**src/rtl/simd_mem_pkg.sv**
```systemverilog
// Types shared by the vector memory sequencer, its interface and the register-file side.
package simd_mem_pkg;

    localparam int unsigned DATA_W = 32;
    localparam int unsigned ADDR_W = 32;
    localparam int unsigned LANES  = 4;

    typedef enum logic [1:0] {IDLE, ISSUE, DRAIN, DONE} seq_state_t;

    typedef logic [LANES-1:0][DATA_W-1:0] lane_array_t;

endpackage

```
**src/rtl/vec_mem_sequencer_if.sv**
```systemverilog
// Request/response and scalar memory-port signals of the vector load/store sequencer.
interface vec_mem_sequencer_if #(
    parameter int unsigned dataSize       = 32,
    parameter int unsigned addressingSize = 32,
    parameter int unsigned lanes          = 4
);
    logic                            start;
    logic                            is_store;
    logic [addressingSize-1:0]       base_addr;
    logic [lanes-1:0][dataSize-1:0]  store_data;
    logic [lanes-1:0][dataSize-1:0]  load_data;
    logic                            busy;
    logic                            done;
    logic                            mem_we;
    logic [addressingSize-1:0]       mem_addr;
    logic [dataSize-1:0]             mem_wdata;
    logic [dataSize-1:0]             mem_rdata;

    modport master (
        input  start, is_store, base_addr, store_data, mem_rdata,
        output load_data, busy, done, mem_we, mem_addr, mem_wdata
    );

    modport slave (
        output start, is_store, base_addr, store_data, mem_rdata,
        input  load_data, busy, done, mem_we, mem_addr, mem_wdata
    );
endinterface

```
**src/rtl/lane_counter.sv**
```systemverilog
// Lane index for the issue side plus a one-cycle delayed copy for load capture.
module lane_counter #(
    parameter int unsigned lanes = 4,
    parameter int unsigned idxW  = 2
) (
    input  logic            clk,
    input  logic            rst,
    input  logic            clear,
    input  logic            enable,
    output logic [idxW-1:0] idx,
    output logic [idxW-1:0] cap,
    output logic            last
);
    always_ff @(posedge clk) begin
        if (rst) begin
            idx <= '0;
            cap <= '0;
        end else begin
            if (clear)
                idx <= '0;
            else if (enable)
                idx <= idx + idxW'(1);
            cap <= idx;
        end
    end

    assign last = (idx == idxW'(lanes - 1));
endmodule

```
**src/rtl/vec_mem_sequencer.sv**
```systemverilog
// Issues one vector load/store as consecutive scalar word accesses and gathers load results.
module vec_mem_sequencer #(
    parameter int unsigned dataSize       = 32,
    parameter int unsigned addressingSize = 32,
    parameter int unsigned lanes          = 4
) (
    input logic                 clk,
    input logic                 rst,
    vec_mem_sequencer_if.master bus
);
    import simd_mem_pkg::*;

    localparam int unsigned IDX_W = (lanes > 1) ? $clog2(lanes) : 1;

    seq_state_t                     state;
    logic                           is_store_q;
    logic [addressingSize-1:0]      base_q;
    logic [lanes-1:0][dataSize-1:0] store_q;
    logic                           cap_en;
    logic [IDX_W-1:0]               idx;
    logic [IDX_W-1:0]               cap;
    logic [IDX_W-1:0]               nidx;
    logic                           last;
    logic                           accept;
    logic                           advance;

    assign accept  = (state == IDLE) && bus.start;
    assign advance = (state == ISSUE) && !last;
    assign nidx    = idx + IDX_W'(1);

    lane_counter #(
        .lanes (lanes),
        .idxW  (IDX_W)
    ) u_lane_counter (
        .clk    (clk),
        .rst    (rst),
        .clear  (accept),
        .enable (advance),
        .idx    (idx),
        .cap    (cap),
        .last   (last)
    );

    always_ff @(posedge clk) begin
        if (rst) begin
            state         <= IDLE;
            is_store_q    <= 1'b0;
            base_q        <= '0;
            store_q       <= '0;
            cap_en        <= 1'b0;
            bus.busy      <= 1'b0;
            bus.done      <= 1'b0;
            bus.mem_we    <= 1'b0;
            bus.mem_addr  <= '0;
            bus.mem_wdata <= '0;
            bus.load_data <= '0;
        end else begin
            bus.done <= 1'b0;
            // read_data for the lane presented last cycle arrives this cycle
            cap_en <= (state == ISSUE) && !is_store_q;
            if (cap_en)
                bus.load_data[cap] <= bus.mem_rdata;

            case (state)
                IDLE: begin
                    if (bus.start) begin
                        is_store_q    <= bus.is_store;
                        base_q        <= bus.base_addr;
                        store_q       <= bus.store_data;
                        bus.mem_addr  <= bus.base_addr;
                        bus.mem_we    <= bus.is_store;
                        bus.mem_wdata <= bus.store_data[0];
                        bus.busy      <= 1'b1;
                        state         <= ISSUE;
                    end
                end
                ISSUE: begin
                    if (last) begin
                        bus.mem_we <= 1'b0;
                        if (is_store_q) begin
                            bus.busy <= 1'b0;
                            bus.done <= 1'b1;
                            state    <= DONE;
                        end else begin
                            state <= DRAIN;
                        end
                    end else begin
                        bus.mem_addr  <= base_q + addressingSize'(nidx);
                        bus.mem_wdata <= store_q[nidx];
                    end
                end
                DRAIN: begin
                    bus.busy <= 1'b0;
                    bus.done <= 1'b1;
                    state    <= DONE;
                end
                DONE: begin
                    state <= IDLE;
                end
                default: begin
                    state <= IDLE;
                end
            endcase
        end
    end
endmodule

```
**src/flat_wrapper.sv**
```systemverilog
// flat-port wrapper written by rule: the top's interface ports become plain ports
module vec_mem_sequencer_flat import simd_mem_pkg::*;
#(
    parameter int unsigned dataSize       = 32,
    parameter int unsigned addressingSize = 32,
    parameter int unsigned lanes          = 4
)
  (clk, rst, bus_start, bus_is_store, bus_base_addr, bus_store_data, bus_mem_rdata, bus_load_data, bus_busy, bus_done, bus_mem_we, bus_mem_addr, bus_mem_wdata);
  vec_mem_sequencer_if #(.dataSize(dataSize), .addressingSize(addressingSize), .lanes(lanes)) bus_i ();
  input logic clk;
  input logic rst;
  input wire logic [$bits(bus_i.start)-1:0] bus_start;
  input wire logic [$bits(bus_i.is_store)-1:0] bus_is_store;
  input wire logic [$bits(bus_i.base_addr)-1:0] bus_base_addr;
  input wire logic [$bits(bus_i.store_data)-1:0] bus_store_data;
  input wire logic [$bits(bus_i.mem_rdata)-1:0] bus_mem_rdata;
  output wire logic [$bits(bus_i.load_data)-1:0] bus_load_data;
  output wire logic [$bits(bus_i.busy)-1:0] bus_busy;
  output wire logic [$bits(bus_i.done)-1:0] bus_done;
  output wire logic [$bits(bus_i.mem_we)-1:0] bus_mem_we;
  output wire logic [$bits(bus_i.mem_addr)-1:0] bus_mem_addr;
  output wire logic [$bits(bus_i.mem_wdata)-1:0] bus_mem_wdata;
  assign bus_i.start = bus_start;
  assign bus_i.is_store = bus_is_store;
  assign bus_i.base_addr = bus_base_addr;
  assign bus_i.store_data = bus_store_data;
  assign bus_i.mem_rdata = bus_mem_rdata;
  assign bus_load_data = bus_i.load_data;
  assign bus_busy = bus_i.busy;
  assign bus_done = bus_i.done;
  assign bus_mem_we = bus_i.mem_we;
  assign bus_mem_addr = bus_i.mem_addr;
  assign bus_mem_wdata = bus_i.mem_wdata;
  vec_mem_sequencer #(.dataSize(dataSize), .addressingSize(addressingSize), .lanes(lanes)) u_core (.clk(clk), .rst(rst), .bus(bus_i));
endmodule
```
**config.mk**
```make
export PLATFORM = ihp-sg13g2
export DESIGN_NAME = vec_mem_sequencer_flat
export DESIGN_NICKNAME = d
export VERILOG_FILES = /design/src/rtl/simd_mem_pkg.sv /design/src/rtl/vec_mem_sequencer_if.sv /design/src/rtl/lane_counter.sv /design/src/rtl/vec_mem_sequencer.sv /design/src/flat_wrapper.sv
export SDC_FILE = /design/constraint.sdc
export NUM_CORES = 1
export LEC_CHECK = 0
export BUFFER_PORTS_ARGS = -buffer_cell sg13g2_buf_4
export CAP_MARGIN = 15
export CORE_UTILIZATION = 30
export DETAILED_ROUTE_END_ITERATION = 10
export HOLD_SLACK_MARGIN = 0.03
export SYNTH_ARGS = -nofsm -noshare
export SYNTH_HDL_FRONTEND = slang
export SYNTH_SLANG_ARGS = --single-unit
```
**constraint.sdc**
```tcl
create_clock -name clk -period 1.6 [get_ports clk]
set_clock_uncertainty 0.05 [all_clocks]
set_input_delay 0.32 -clock clk [delete_from_list [all_inputs] [get_ports clk]]
set_output_delay 0.32 -clock clk [all_outputs]
set_load 0.1 [all_outputs]
```
==> metrics.md, run 1 <==
| Metric | Value |
|---|---|
| N_diodes | `0` |
| Vias in the first global route | `16070` |
| Detailed Routing Iterations Pass 1 | `4` |
| Row count | `84` |
| Placed Area | `40290 um^2` |
| Leak Pwr | `3972 nW` |
| Total power | `23.64 mW` |
| Max-fanout violation count | `0` |
| Gpl congestion | `0.6009` |
| Synthesized area per cell | `16.80 um^2` |
| CP startpoint | `u_core.u_lane_counter.idx[1]$_SDFFE_PP0P_` |
| Required @ worst endpoint | `1.71 ns` |
| Max-cap violations | `0` |
| R2r worst-path depth | `9` |
| Finish-stage setup viols | `0` |
| Clock sink total | `363` |
| Sequential area share after synthesis | `0.5717` |
| Hold path cells | `3` |
| Worst-Skew Late Latency | `0.28 ns` |
| Slew headroom | `0.8340` |
| Initial antenna violation count | `0` |
| Final worst slack | `0.1342 ns` |
| IO buf count | `390` |
| VDD IR max | `14570 uV` |
| All-Layer GR Usage | `0.08486` |
| Worst reg2reg setup slack | `0.13 ns` |
| Metal3 GRT Util | `0.1747` |
| Die Y | `357.0 um` |
| Grt Metal2 use | `0.1614` |
| Total CTS buffers | `55` |
| CTS tree | `built` |
| Crit Path Max Fanout | `8` |
| Hold Buf Count CTS | `0` |
| CTS clk-pin slew, worst paths | `0.03 ns` |
| RR Endpoint | `u_core.bus.mem_addr[10]$_SDFFE_PP0P_` |
| Tcrit/Tclk final | `0.9161` |
| Area Overhead vs Synth | `38.12%` |
| Pwr Density | `550.2 nW/um^2` |
| Routed Wire Length | `84.18 mm` |
| Count of cell types in the netlist | `34` |
| Worst Max-Slew Pin Slew | `0.4161 ns` |
| Hold EP | `u_core.store_q[76]$_SDFFE_PP0P_` |
| Post-Syn Instances | `1852` |
| First-pass GRT wire length | `123.4 mm` |
| Top Ports | `391` |
| Nets | `2962` |
| Setup Crit Path Kind | `flop to flop` |
| Overflow after GRT | `0` |
| Min Hold Slack | `0.1557 ns` |
| Tmin final | `1.466 ns` |
| Die Wd | `357.0 um` |
| Avg WL per Cell | `30.42 um` |
| Die ar. | `127500 um^2` |
| FF+latch count, synth | `363` |
| HP Class | `primary input to flop` |
| Pre-CTS setup slack | `0.06137 ns` |
| Slew Viols, Final | `0` |
| Outcome | `finished, final reports clean` |
| RR Startpoint | `u_core.u_lane_counter.idx[1]$_SDFFE_PP0P_` |
| Hold Fails Final Rpt | `0` |
| Dominant synthesized flop cell | `dfrbpq_1` |
| Commonest non-fill, non-tap cell in the layout | `nand2_1` |
| Fmax | `682.2 MHz` |
| Initial core utilization | `0.3046` |
| Final instance area | `42970 um^2` |
| Synth Cell Area | `31110 um^2` |
| Initial DRC count | `617` |
| Placeable Area | `102100 um^2` |
| Worst min-delay path startpoint | `bus_store_data[76]` |
| ANT nets after route | `0` |
| Grt Metal4 use | `0.0001656` |
| Commonest non-fill, non-tap cells in the layout | `677 x nand2_1, 399 x buf_4, 382 x a21oi_1, 363 x dfrbpq_1, 363 x tiehi` |
| Largest net degree at the start of global routing | `9` |
| HPWL after DPL | `70.58 mm` |
| Ys Warns | `1` |
| Max H-tree Level | `3` |
| Via count | `15010` |
| Max Root-Sink Buffers | `3` |
| Well-Tap Cells | `0` |
| GRT Max-Usage Layer | `Metal3` |
| Final core occ | `0.4208` |
| Crit path DAT | `1.58 ns` |
| CP Capture Type | `flop` |
| CTS root buf | `buf_16` |
| Via/cell ratio | `5.424` |
| Layout cell share with drive strength beyond 1 | `0.1868` |
| Residual DRC count | `0` |
| CP Launch Type | `flop` |
sequential cells by signal (all words and copies together) (netlist names):
signal,flops
u_core.u_lane_counter.cap,2
u_core.bus.done,1
u_core.state,2
u_core.bus.mem_addr,32
u_core.bus.mem_wdata,32
u_core.bus.busy,1
u_core.is_store_q,1
u_core.u_lane_counter.idx,2
u_core.bus.mem_we,1
u_core.bus.load_data,128
u_core.cap_en,1
u_core.base_q,32
u_core.store_q,128
repair_timing:
action	in CTS	in global routing
setup buffers	0	3
endpoints found under the setup margin	0	15
resized for setup	0	3
through the flow:
| stage | TNS [ns] | std cells |
|---|---|---|
| 6_report | 0 | 2767 |
| 5_1_grt | -0.02739 | 2767 |
| 4_1_cts | 0 | 2764 |
| 3_5_place_dp | 0 | 2706 |
| 3_3_place_gp | 0 | 2706 |
| 2_1_floorplan | 0 | 2214 |
cells by family after synthesis:
logic type,count (synthesis),share of synthesized area
muxes,34,0.04036
and+or+nand+nor,811,0.1978
buffers and inverters,171,0.04462
AOI/OAI and AO/OA,446,0.1331
xor gates and xnor gates,26,0.01213
other,1,0.0002333
DFF,363,0.5717
final cells by class:
type                            count  area (um^2)
Inverter                           12        65.32
Fill cell                        6155        59150
Multi-Input combinational cell   1317        11940
Tie cell                          363         2635
Clock buffer                       58         2631
Sequential cell                   363        17780
Timing Repair Buffer              654         7911
power breakdown:
part           total, mW  internal [mW]  switching, mW
logic               2.49          0.880           1.61
registers           13.1           12.9          0.211
clock network       8.05           5.27           2.78
total               23.6           19.0           4.59
how the worst max path moves through the flow:
stage | slack [ns] | cells past startpoint | to
2_1_floorplan | 0.28 | 10 | u_core.bus.mem_addr[8]$_SDFFE_PP0P_
3_3_place_gp | 0.08 | 9 | u_core.store_q[85]$_SDFFE_PP0P_
3_5_place_dp | 0.06 | 7 | u_core.bus.mem_addr[28]$_SDFFE_PP0P_
4_1_cts | 0.06 | 7 | u_core.bus.mem_addr[28]$_SDFFE_PP0P_
5_1_grt | -0.01 | 9 | u_core.bus.mem_addr[10]$_SDFFE_PP0P_
6_report | 0.13 | 9 | u_core.bus.mem_addr[10]$_SDFFE_PP0P_
routing by layer:
layer	routed length, um	vias up
Metal2	34700	6844
Metal5	99	-
Metal1	-	7963
Metal4	1034	6
Metal3	48340	196
synth_stat cells (3+ instances only):
master    count  share of area
xor2_1       11         0.0051
nor3_1        9         0.0026
a22oi_1      15         0.0052
a21oi_1     382           0.11
xnor2_1      15         0.0070
inv_1        12         0.0021
o21ai_1      32         0.0093
nand3_1      15         0.0044
a221oi_1      4         0.0019
dfrbpq_1    363           0.57
nor2b_1       5         0.0015
nor2_1       51          0.012
buf_1       110          0.026
mux4_1       32          0.039
a21o_1       13         0.0053
buf_4         4         0.0019
buf_2        41          0.012
buf_8         4         0.0030
nand2_1     677           0.16
nand4_1      20         0.0070
or2_1         9         0.0026
and2_1        7         0.0020
and3_1        3         0.0012
nand2b_1      3        0.00087
worst max-delay path, stage by stage, from the launching register on:
cell	delay, ns
dfrbpq_1	0.23
inv_1	0.09
a221oi_1	0.15
buf_2	0.15
buf_2	0.14
nand3_1	0.15
buf_1	0.11
o21ai_1	0.10
a21o_1	0.14
o21ai_1	0.05
No activity file was read; power rests on OpenSTA's default activity.
==> run 2: changes to the inputs <==
--- a/config.mk
+++ b/config.mk
@@ -7,8 +7,10 @@
 export LEC_CHECK = 0
 export BUFFER_PORTS_ARGS = -buffer_cell sg13g2_buf_4
 export CAP_MARGIN = 15
+export CORE_MARGIN = 20
 export CORE_UTILIZATION = 30
 export DETAILED_ROUTE_END_ITERATION = 10
+export GPL_TIMING_DRIVEN = 0
 export HOLD_SLACK_MARGIN = 0.03
 export SYNTH_ARGS = -nofsm -noshare
 export SYNTH_HDL_FRONTEND = slang
==> metrics.md, run 2 (same netlist as run 1, synthesis figures left out) <==
| Metric | Value |
|---|---|
| Max-fanout violation count | `0` |
| Via count | `15320` |
| Pwr Density | `547.2 nW/um^2` |
| Largest net degree at the start of global routing | `9` |
| Well-Tap Cells | `0` |
| Row count | `84` |
| RSZ-0062 raised after global routing | `true` |
| Max H-tree Level | `3` |
| Initial DRC count | `794` |
| Tcrit/Tclk final | `0.9797` |
| Initial antenna violation count | `0` |
| Vias in the first global route | `16380` |
| Area Overhead vs Synth | `41.41%` |
| Commonest non-fill, non-tap cell in the layout | `nand2_1` |
| Hold path cells | `3` |
| RR Endpoint | `u_core.bus.mem_addr[8]$_SDFFE_PP0P_` |
| Final Non-Filler Cells | `2805` |
| CTS tree | `built` |
| CTS root buf | `buf_16` |
| Required @ worst endpoint | `1.71 ns` |
| Total power | `24.07 mW` |
| Avg WL per Cell | `34.99 um` |
| Worst min-delay path startpoint | `bus_store_data[84]` |
| Total CTS buffers | `55` |
| Dpl cells | `2740` |
| First-pass GRT wire length | `138.1 mm` |
| Critical Path, Cell by Cell | `buf_4 > o21ai_1 > a221oi_1 > buf_8 > buf_8 > buf_4 > nand4_1 > xor2_1 > a21o_1 > a21oi_1` |
| Max incr delay on CP | `0.20 ns` |
| Via/cell ratio | `5.461` |
| Slew headroom | `0.8569` |
| Slowest CP cell | `a221oi_1` |
| Initial core utilization | `0.3046` |
| Max Root-Sink Buffers | `3` |
| Leak Pwr | `3920 nW` |
| CTS clk-pin slew, worst paths | `0.03 ns` |
| Worst-Skew Late Latency | `0.29 ns` |
| Max-cap violations | `0` |
| CP Capture Type | `flop` |
| Hold Fails Final Rpt | `0` |
| Routed Wire Length | `98.13 mm` |
| Hold EP | `u_core.store_q[84]$_SDFFE_PP0P_` |
| Die ar. | `131100 um^2` |
| Die Wd | `362.0 um` |
| Tmin final | `1.568 ns` |
| Detailed Routing Iterations Pass 1 | `4` |
| Top Ports | `391` |
| Setup TNS | `0 ns` |
| Worst Max-Slew Pin Slew | `0.3589 ns` |
| HP Class | `primary input to flop` |
| Gpl congestion | `0.6218` |
| ANT nets after route | `0` |
| VDD IR max | `17860 uV` |
| Outcome | `finished, final reports clean` |
| Slew Viols, Final | `0` |
| N_diodes | `0` |
| IO buf count | `389` |
| Clock sink total | `363` |
| Worst reg2reg setup slack | `0.03 ns` |
| R2r worst-path depth | `10` |
| Crit Path Max Fanout | `8` |
| CP Launch Type | `flop` |
| Nets | `3000` |
| Overflow after GRT | `0` |
| Finish-stage setup viols | `0` |
| Biggest regs | `u_core.bus.load_data (128), u_core.store_q (128)` |
| Commonest non-fill, non-tap cells in the layout | `665 x nand2_1, 414 x buf_4, 380 x a21oi_1, 363 x tiehi, 362 x dfrbpq_1` |
| Setup Crit Path Kind | `flop to flop` |
| Placeable Area | `102100 um^2` |
| Residual DRC count | `0` |
| Die Y | `362.0 um` |
| HPWL after DPL | `82.55 mm` |
| Crit path DAT | `1.68 ns` |
| Fmax | `637.9 MHz` |
| Layout cell share with drive strength beyond 1 | `0.2114` |
| Final core occ | `0.4308` |
| RR Startpoint | `u_core.u_lane_counter.idx[0]$_SDFFE_PP0P_` |
| All-Layer GR Usage | `0.09582` |
[run 2: cell count changes in the layout (fill, tap and decap cells not counted), moves of 2 or more]
cell	previous run	this run
buf_2	40	51
buf_4	399	414
nand2_2	0	12
buf_8	12	47
a21oi_2	0	2
buf_1	203	180
nand2_1	677	665
a21oi_1	382	380
[run 2: how the worst max path moves through the flow]
stage                     cells after the start                              endpoint                                      start
after global placement                        5       u_core.store_q[56]$_SDFFE_PP0P_                                        rst
after global routing                         13       u_core.store_q[93]$_SDFFE_PP0P_  u_core.u_lane_counter.idx[1]$_SDFFE_PP0P_
after detailed placement                     12       u_core.store_q[39]$_SDFFE_PP0P_  u_core.u_lane_counter.idx[1]$_SDFFE_PP0P_
after CTS                                    11  u_core.bus.mem_addr[18]$_SDFFE_PP0P_  u_core.u_lane_counter.idx[1]$_SDFFE_PP0P_
after floorplan                              10   u_core.bus.mem_addr[8]$_SDFFE_PP0P_  u_core.u_lane_counter.idx[0]$_SDFFE_PP0P_
final                                        10   u_core.bus.mem_addr[8]$_SDFFE_PP0P_  u_core.u_lane_counter.idx[0]$_SDFFE_PP0P_
[run 2: what timing repair did]
item,CTS,global route
setup buffers,3,5
resized for setup,120,75
pin swaps,2,9
hold endpoints to repair,0,0
setup endpoints to repair,242,228
hold buffers,0,0
[run 2: routing by layer]
| layer | track usage | vias to the layer above | wire length (um) | share of wire |
|---|---|---|---|---|
| Metal1 | - | 8052 | - | - |
| Metal2 | 0.1830 | 6975 | 40460 | 0.41 |
| Metal3 | 0.1966 | 287 | 55760 | 0.57 |
| Metal4 | 0.0001285 | 4 | 1738 | 0.018 |
| Metal5 | 0.0005432 | - | 180 | 0.0018 |
[run 2: area by class of cell]
class	instances	area, um^2
multi-input combinational	1317	11990
timing repair buffer	534	7345
tie	363	2635
sequential	363	17780
inverter	12	65.32
clock buffer	58	2631
fill	6165	58130
buffer	158	1542
[run 2: report_power, final]
part / switching [mW] / internal, mW
Sequential: 0.197 / 12.9
Clock: 2.84 / 5.27
Combinational: 1.80 / 1.07
Total: 4.84 / 19.2
[run 2: metrics by stage]
| stage | instance area (um^2) | hold WS [ns] | worst slack (ns) |
|---|---|---|---|
| detailed placement | 40380 | 0.2328 | -0.6745 |
| floorplan | 33740 | 0.2171 | 0.2821 |
| CTS | 43500 | 0.1199 | 0.0002656 |
| global route | 43990 | 0.1220 | -0.01186 |
| finish | 43990 | 0.1557 | 0.03242 |
| global placement | 39380 | 0.2304 | -0.1637 |
[run 2: critical path: cells and delay by family (launching register included)]
| family | cells | cell delay (ns) |
|---|---|---|
| flops | 1 | 0.17 |
| buf+inv | 4 | 0.43 |
| compound gates | 4 | 0.47 |
| simple gates | 1 | 0.18 |
| xor+xnor | 1 | 0.14 |
==> run 3: changes to the inputs <==
--- a/config.mk
+++ b/config.mk
@@ -12,6 +12,7 @@
 export DETAILED_ROUTE_END_ITERATION = 10
 export GPL_TIMING_DRIVEN = 0
 export HOLD_SLACK_MARGIN = 0.03
+export RECOVER_POWER = 100
 export SYNTH_ARGS = -nofsm -noshare
 export SYNTH_HDL_FRONTEND = slang
 export SYNTH_SLANG_ARGS = --single-unit
==> metrics.md, run 3 (same netlist as run 1, synthesis figures left out) <==
| Metric | Value |
|---|---|
| Die ar. | `131100 um^2` |
| Nets | `3000` |
| Net Sw Power | `4.828 mW` |
| Max H-tree Level | `3` |
| Outcome | `finished, final reports clean` |
| Via count | `15290` |
| Metal4 wire len | `1.491 mm` |
| ANT nets after route | `0` |
| Comb pwr share | `0.115` |
| IO buf count | `389` |
| First-pass GRT wire length | `138.1 mm` |
| Setup TNS | `0 ns` |
| Max Root-Sink Buffers | `3` |
| Largest net degree at the start of global routing | `9` |
| Finish-stage setup viols | `0` |
| Vias in the first global route | `16380` |
| Hold Fails Final Rpt | `0` |
| VDD IR max | `19460 uV` |
| Slew headroom | `0.7925` |
| Leak Pwr | `3957 nW` |
| Total power | `23.95 mW` |
| DRT Metal2 WL | `40.79 mm` |
| Detailed Routing Iterations Pass 1 | `4` |
| CTS clk-pin slew, worst paths | `0.03 ns` |
| Avg WL per Cell | `34.96 um` |
| Layout cell share with drive strength beyond 1 | `0.1419` |
| Overflow after GRT | `0` |
| Dpl cells | `2740` |
| Clock power frac | `0.339` |
| Initial antenna violation count | `0` |
| Max-cap violations | `0` |
| Required @ worst endpoint | `1.71 ns` |
| CP Capture Type | `flop` |
| Worst Max-Slew Pin Slew | `0.5204 ns` |
| Grt Metal2 use | `0.1830` |
| Clock sink total | `363` |
| Initial core utilization | `0.3046` |
| Routed Wire Length | `98.06 mm` |
| Setup Crit Path Kind | `flop to flop` |
| Total CTS buffers | `55` |
| HP Class | `primary input to flop` |
| Final Non-Filler Cells | `2805` |
| Die Y | `362.0 um` |
| Tcrit/Tclk final | `0.9765` |
| Via/cell ratio | `5.451` |
| HPWL after DPL | `82.55 mm` |
| Metal3 WL | `55.52 mm` |
| N_diodes | `0` |
| Pwr Density | `562.5 nW/um^2` |
| Die Wd | `362.0 um` |
| Metal3 GRT Util | `0.1966` |
| Final worst slack | `0.03763 ns` |
| Area Overhead vs Synth | `36.86%` |
| Switching Share | `0.2016` |
| CTS tree | `built` |
| Final core occ | `0.4169` |
| Initial DRC count | `764` |
| Worst reg2reg setup slack | `0.04 ns` |
| Placeable Area | `102100 um^2` |
| RSZ-0062 raised after global routing | `true` |
| Gpl congestion | `0.6218` |
| Commonest non-fill, non-tap cells in the layout | `665 x nand2_1, 380 x a21oi_1, 375 x buf_1, 363 x tiehi, 362 x dfrbpq_1` |
| Min Hold Slack | `0.1561 ns` |
| Worst-Skew Late Latency | `0.29 ns` |
| Grt Metal4 use | `0.0001285` |
| Slew Viols, Final | `0` |
| Tmin final | `1.562 ns` |
| Flop pwr share | `0.546` |
| CTS root buf | `buf_16` |
| Crit Path Max Fanout | `8` |
| Crit path DAT | `1.67 ns` |
| Row count | `84` |
| Well-Tap Cells | `0` |
| Residual DRC count | `0` |
| Pre-CTS setup slack | `-0.6745 ns` |
| Max-fanout violation count | `0` |
| All-Layer GR Usage | `0.09582` |
| Pint | `19.11 mW` |
| Biggest regs | `u_core.bus.load_data (128), u_core.store_q (128)` |
| Commonest non-fill, non-tap cell in the layout | `nand2_1` |
| Hold Buf Count CTS | `0` |
| Final instance area | `42570 um^2` |
| Placed Area | `40380 um^2` |
| Top Ports | `391` |
| GRT Max-Usage Layer | `Metal3` |
| Fmax | `640.1 MHz` |
| CP Launch Type | `flop` |
-- run 3: area by class of cell --
cell class	count	area, um^2
Sequential cell	363	17780
Multi-Input combinational cell	1317	11990
Inverter	12	65.32
Clock buffer	58	2631
Timing Repair Buffer	534	5929
Tie cell	363	2635
Fill cell	6286	59540
Buffer	158	1542
-- run 3: critical path, stage by stage, from the launching register on --
cell and delay [ns]:
dfrbpq_1 0.17, buf_4 0.12, o21ai_1 0.08, a221oi_1 0.20
buf_8 0.13, buf_8 0.07, buf_4 0.11, nand4_1 0.17
xor2_1 0.14, a21o_1 0.13, a21oi_1 0.06
-- run 3: final timing paths --
| check | startpoint | to | depth (start not counted) |
|---|---|---|---|
| worst min-delay path | bus_store_data[62] | u_core.store_q[62]$_SDFFE_PP0P_ | 3 |
| worst max-delay path | u_core.u_lane_counter.idx[0]$_SDFFE_PP0P_ | u_core.bus.mem_addr[8]$_SDFFE_PP0P_ | 10 |
| worst min register to register | u_core.bus.busy$_SDFFE_PP0P_ | u_core.bus.busy$_SDFFE_PP0P_ | 2 |
| worst max register to register | u_core.u_lane_counter.idx[0]$_SDFFE_PP0P_ | u_core.bus.mem_addr[8]$_SDFFE_PP0P_ | 10 |
-- run 3: power by group through the flow --
stage / logic [mW] / clock network [mW] / registers [mW]
final: 2.75 / 8.11 / 13.1
after CTS: 2.73 / 8.12 / 13.1
after detailed placement: 2.60 / 0 / 13.2
after global routing: 2.96 / 8.43 / 13.1
after global placement: 2.45 / 0 / 13.2
after floorplan: 0.923 / 0 / 13.7
-- run 3: metal layers --
layer | up-vias | part of all wire
Metal3 | 270 | 0.57
Metal2 | 6960 | 0.42
Metal5 | - | 0.0026
Metal1 | 8051 | -
Metal4 | 10 | 0.015
-- run 3: timing repair --
action / 4_1_cts / 5_1_grt
gates resized for setup: 120 / 75
gates cloned: 0 / 0
pin swaps: 2 / 9
setup buffers: 3 / 5
endpoints found under the setup margin: 242 / 228
hold endpoints to repair: 0 / 0
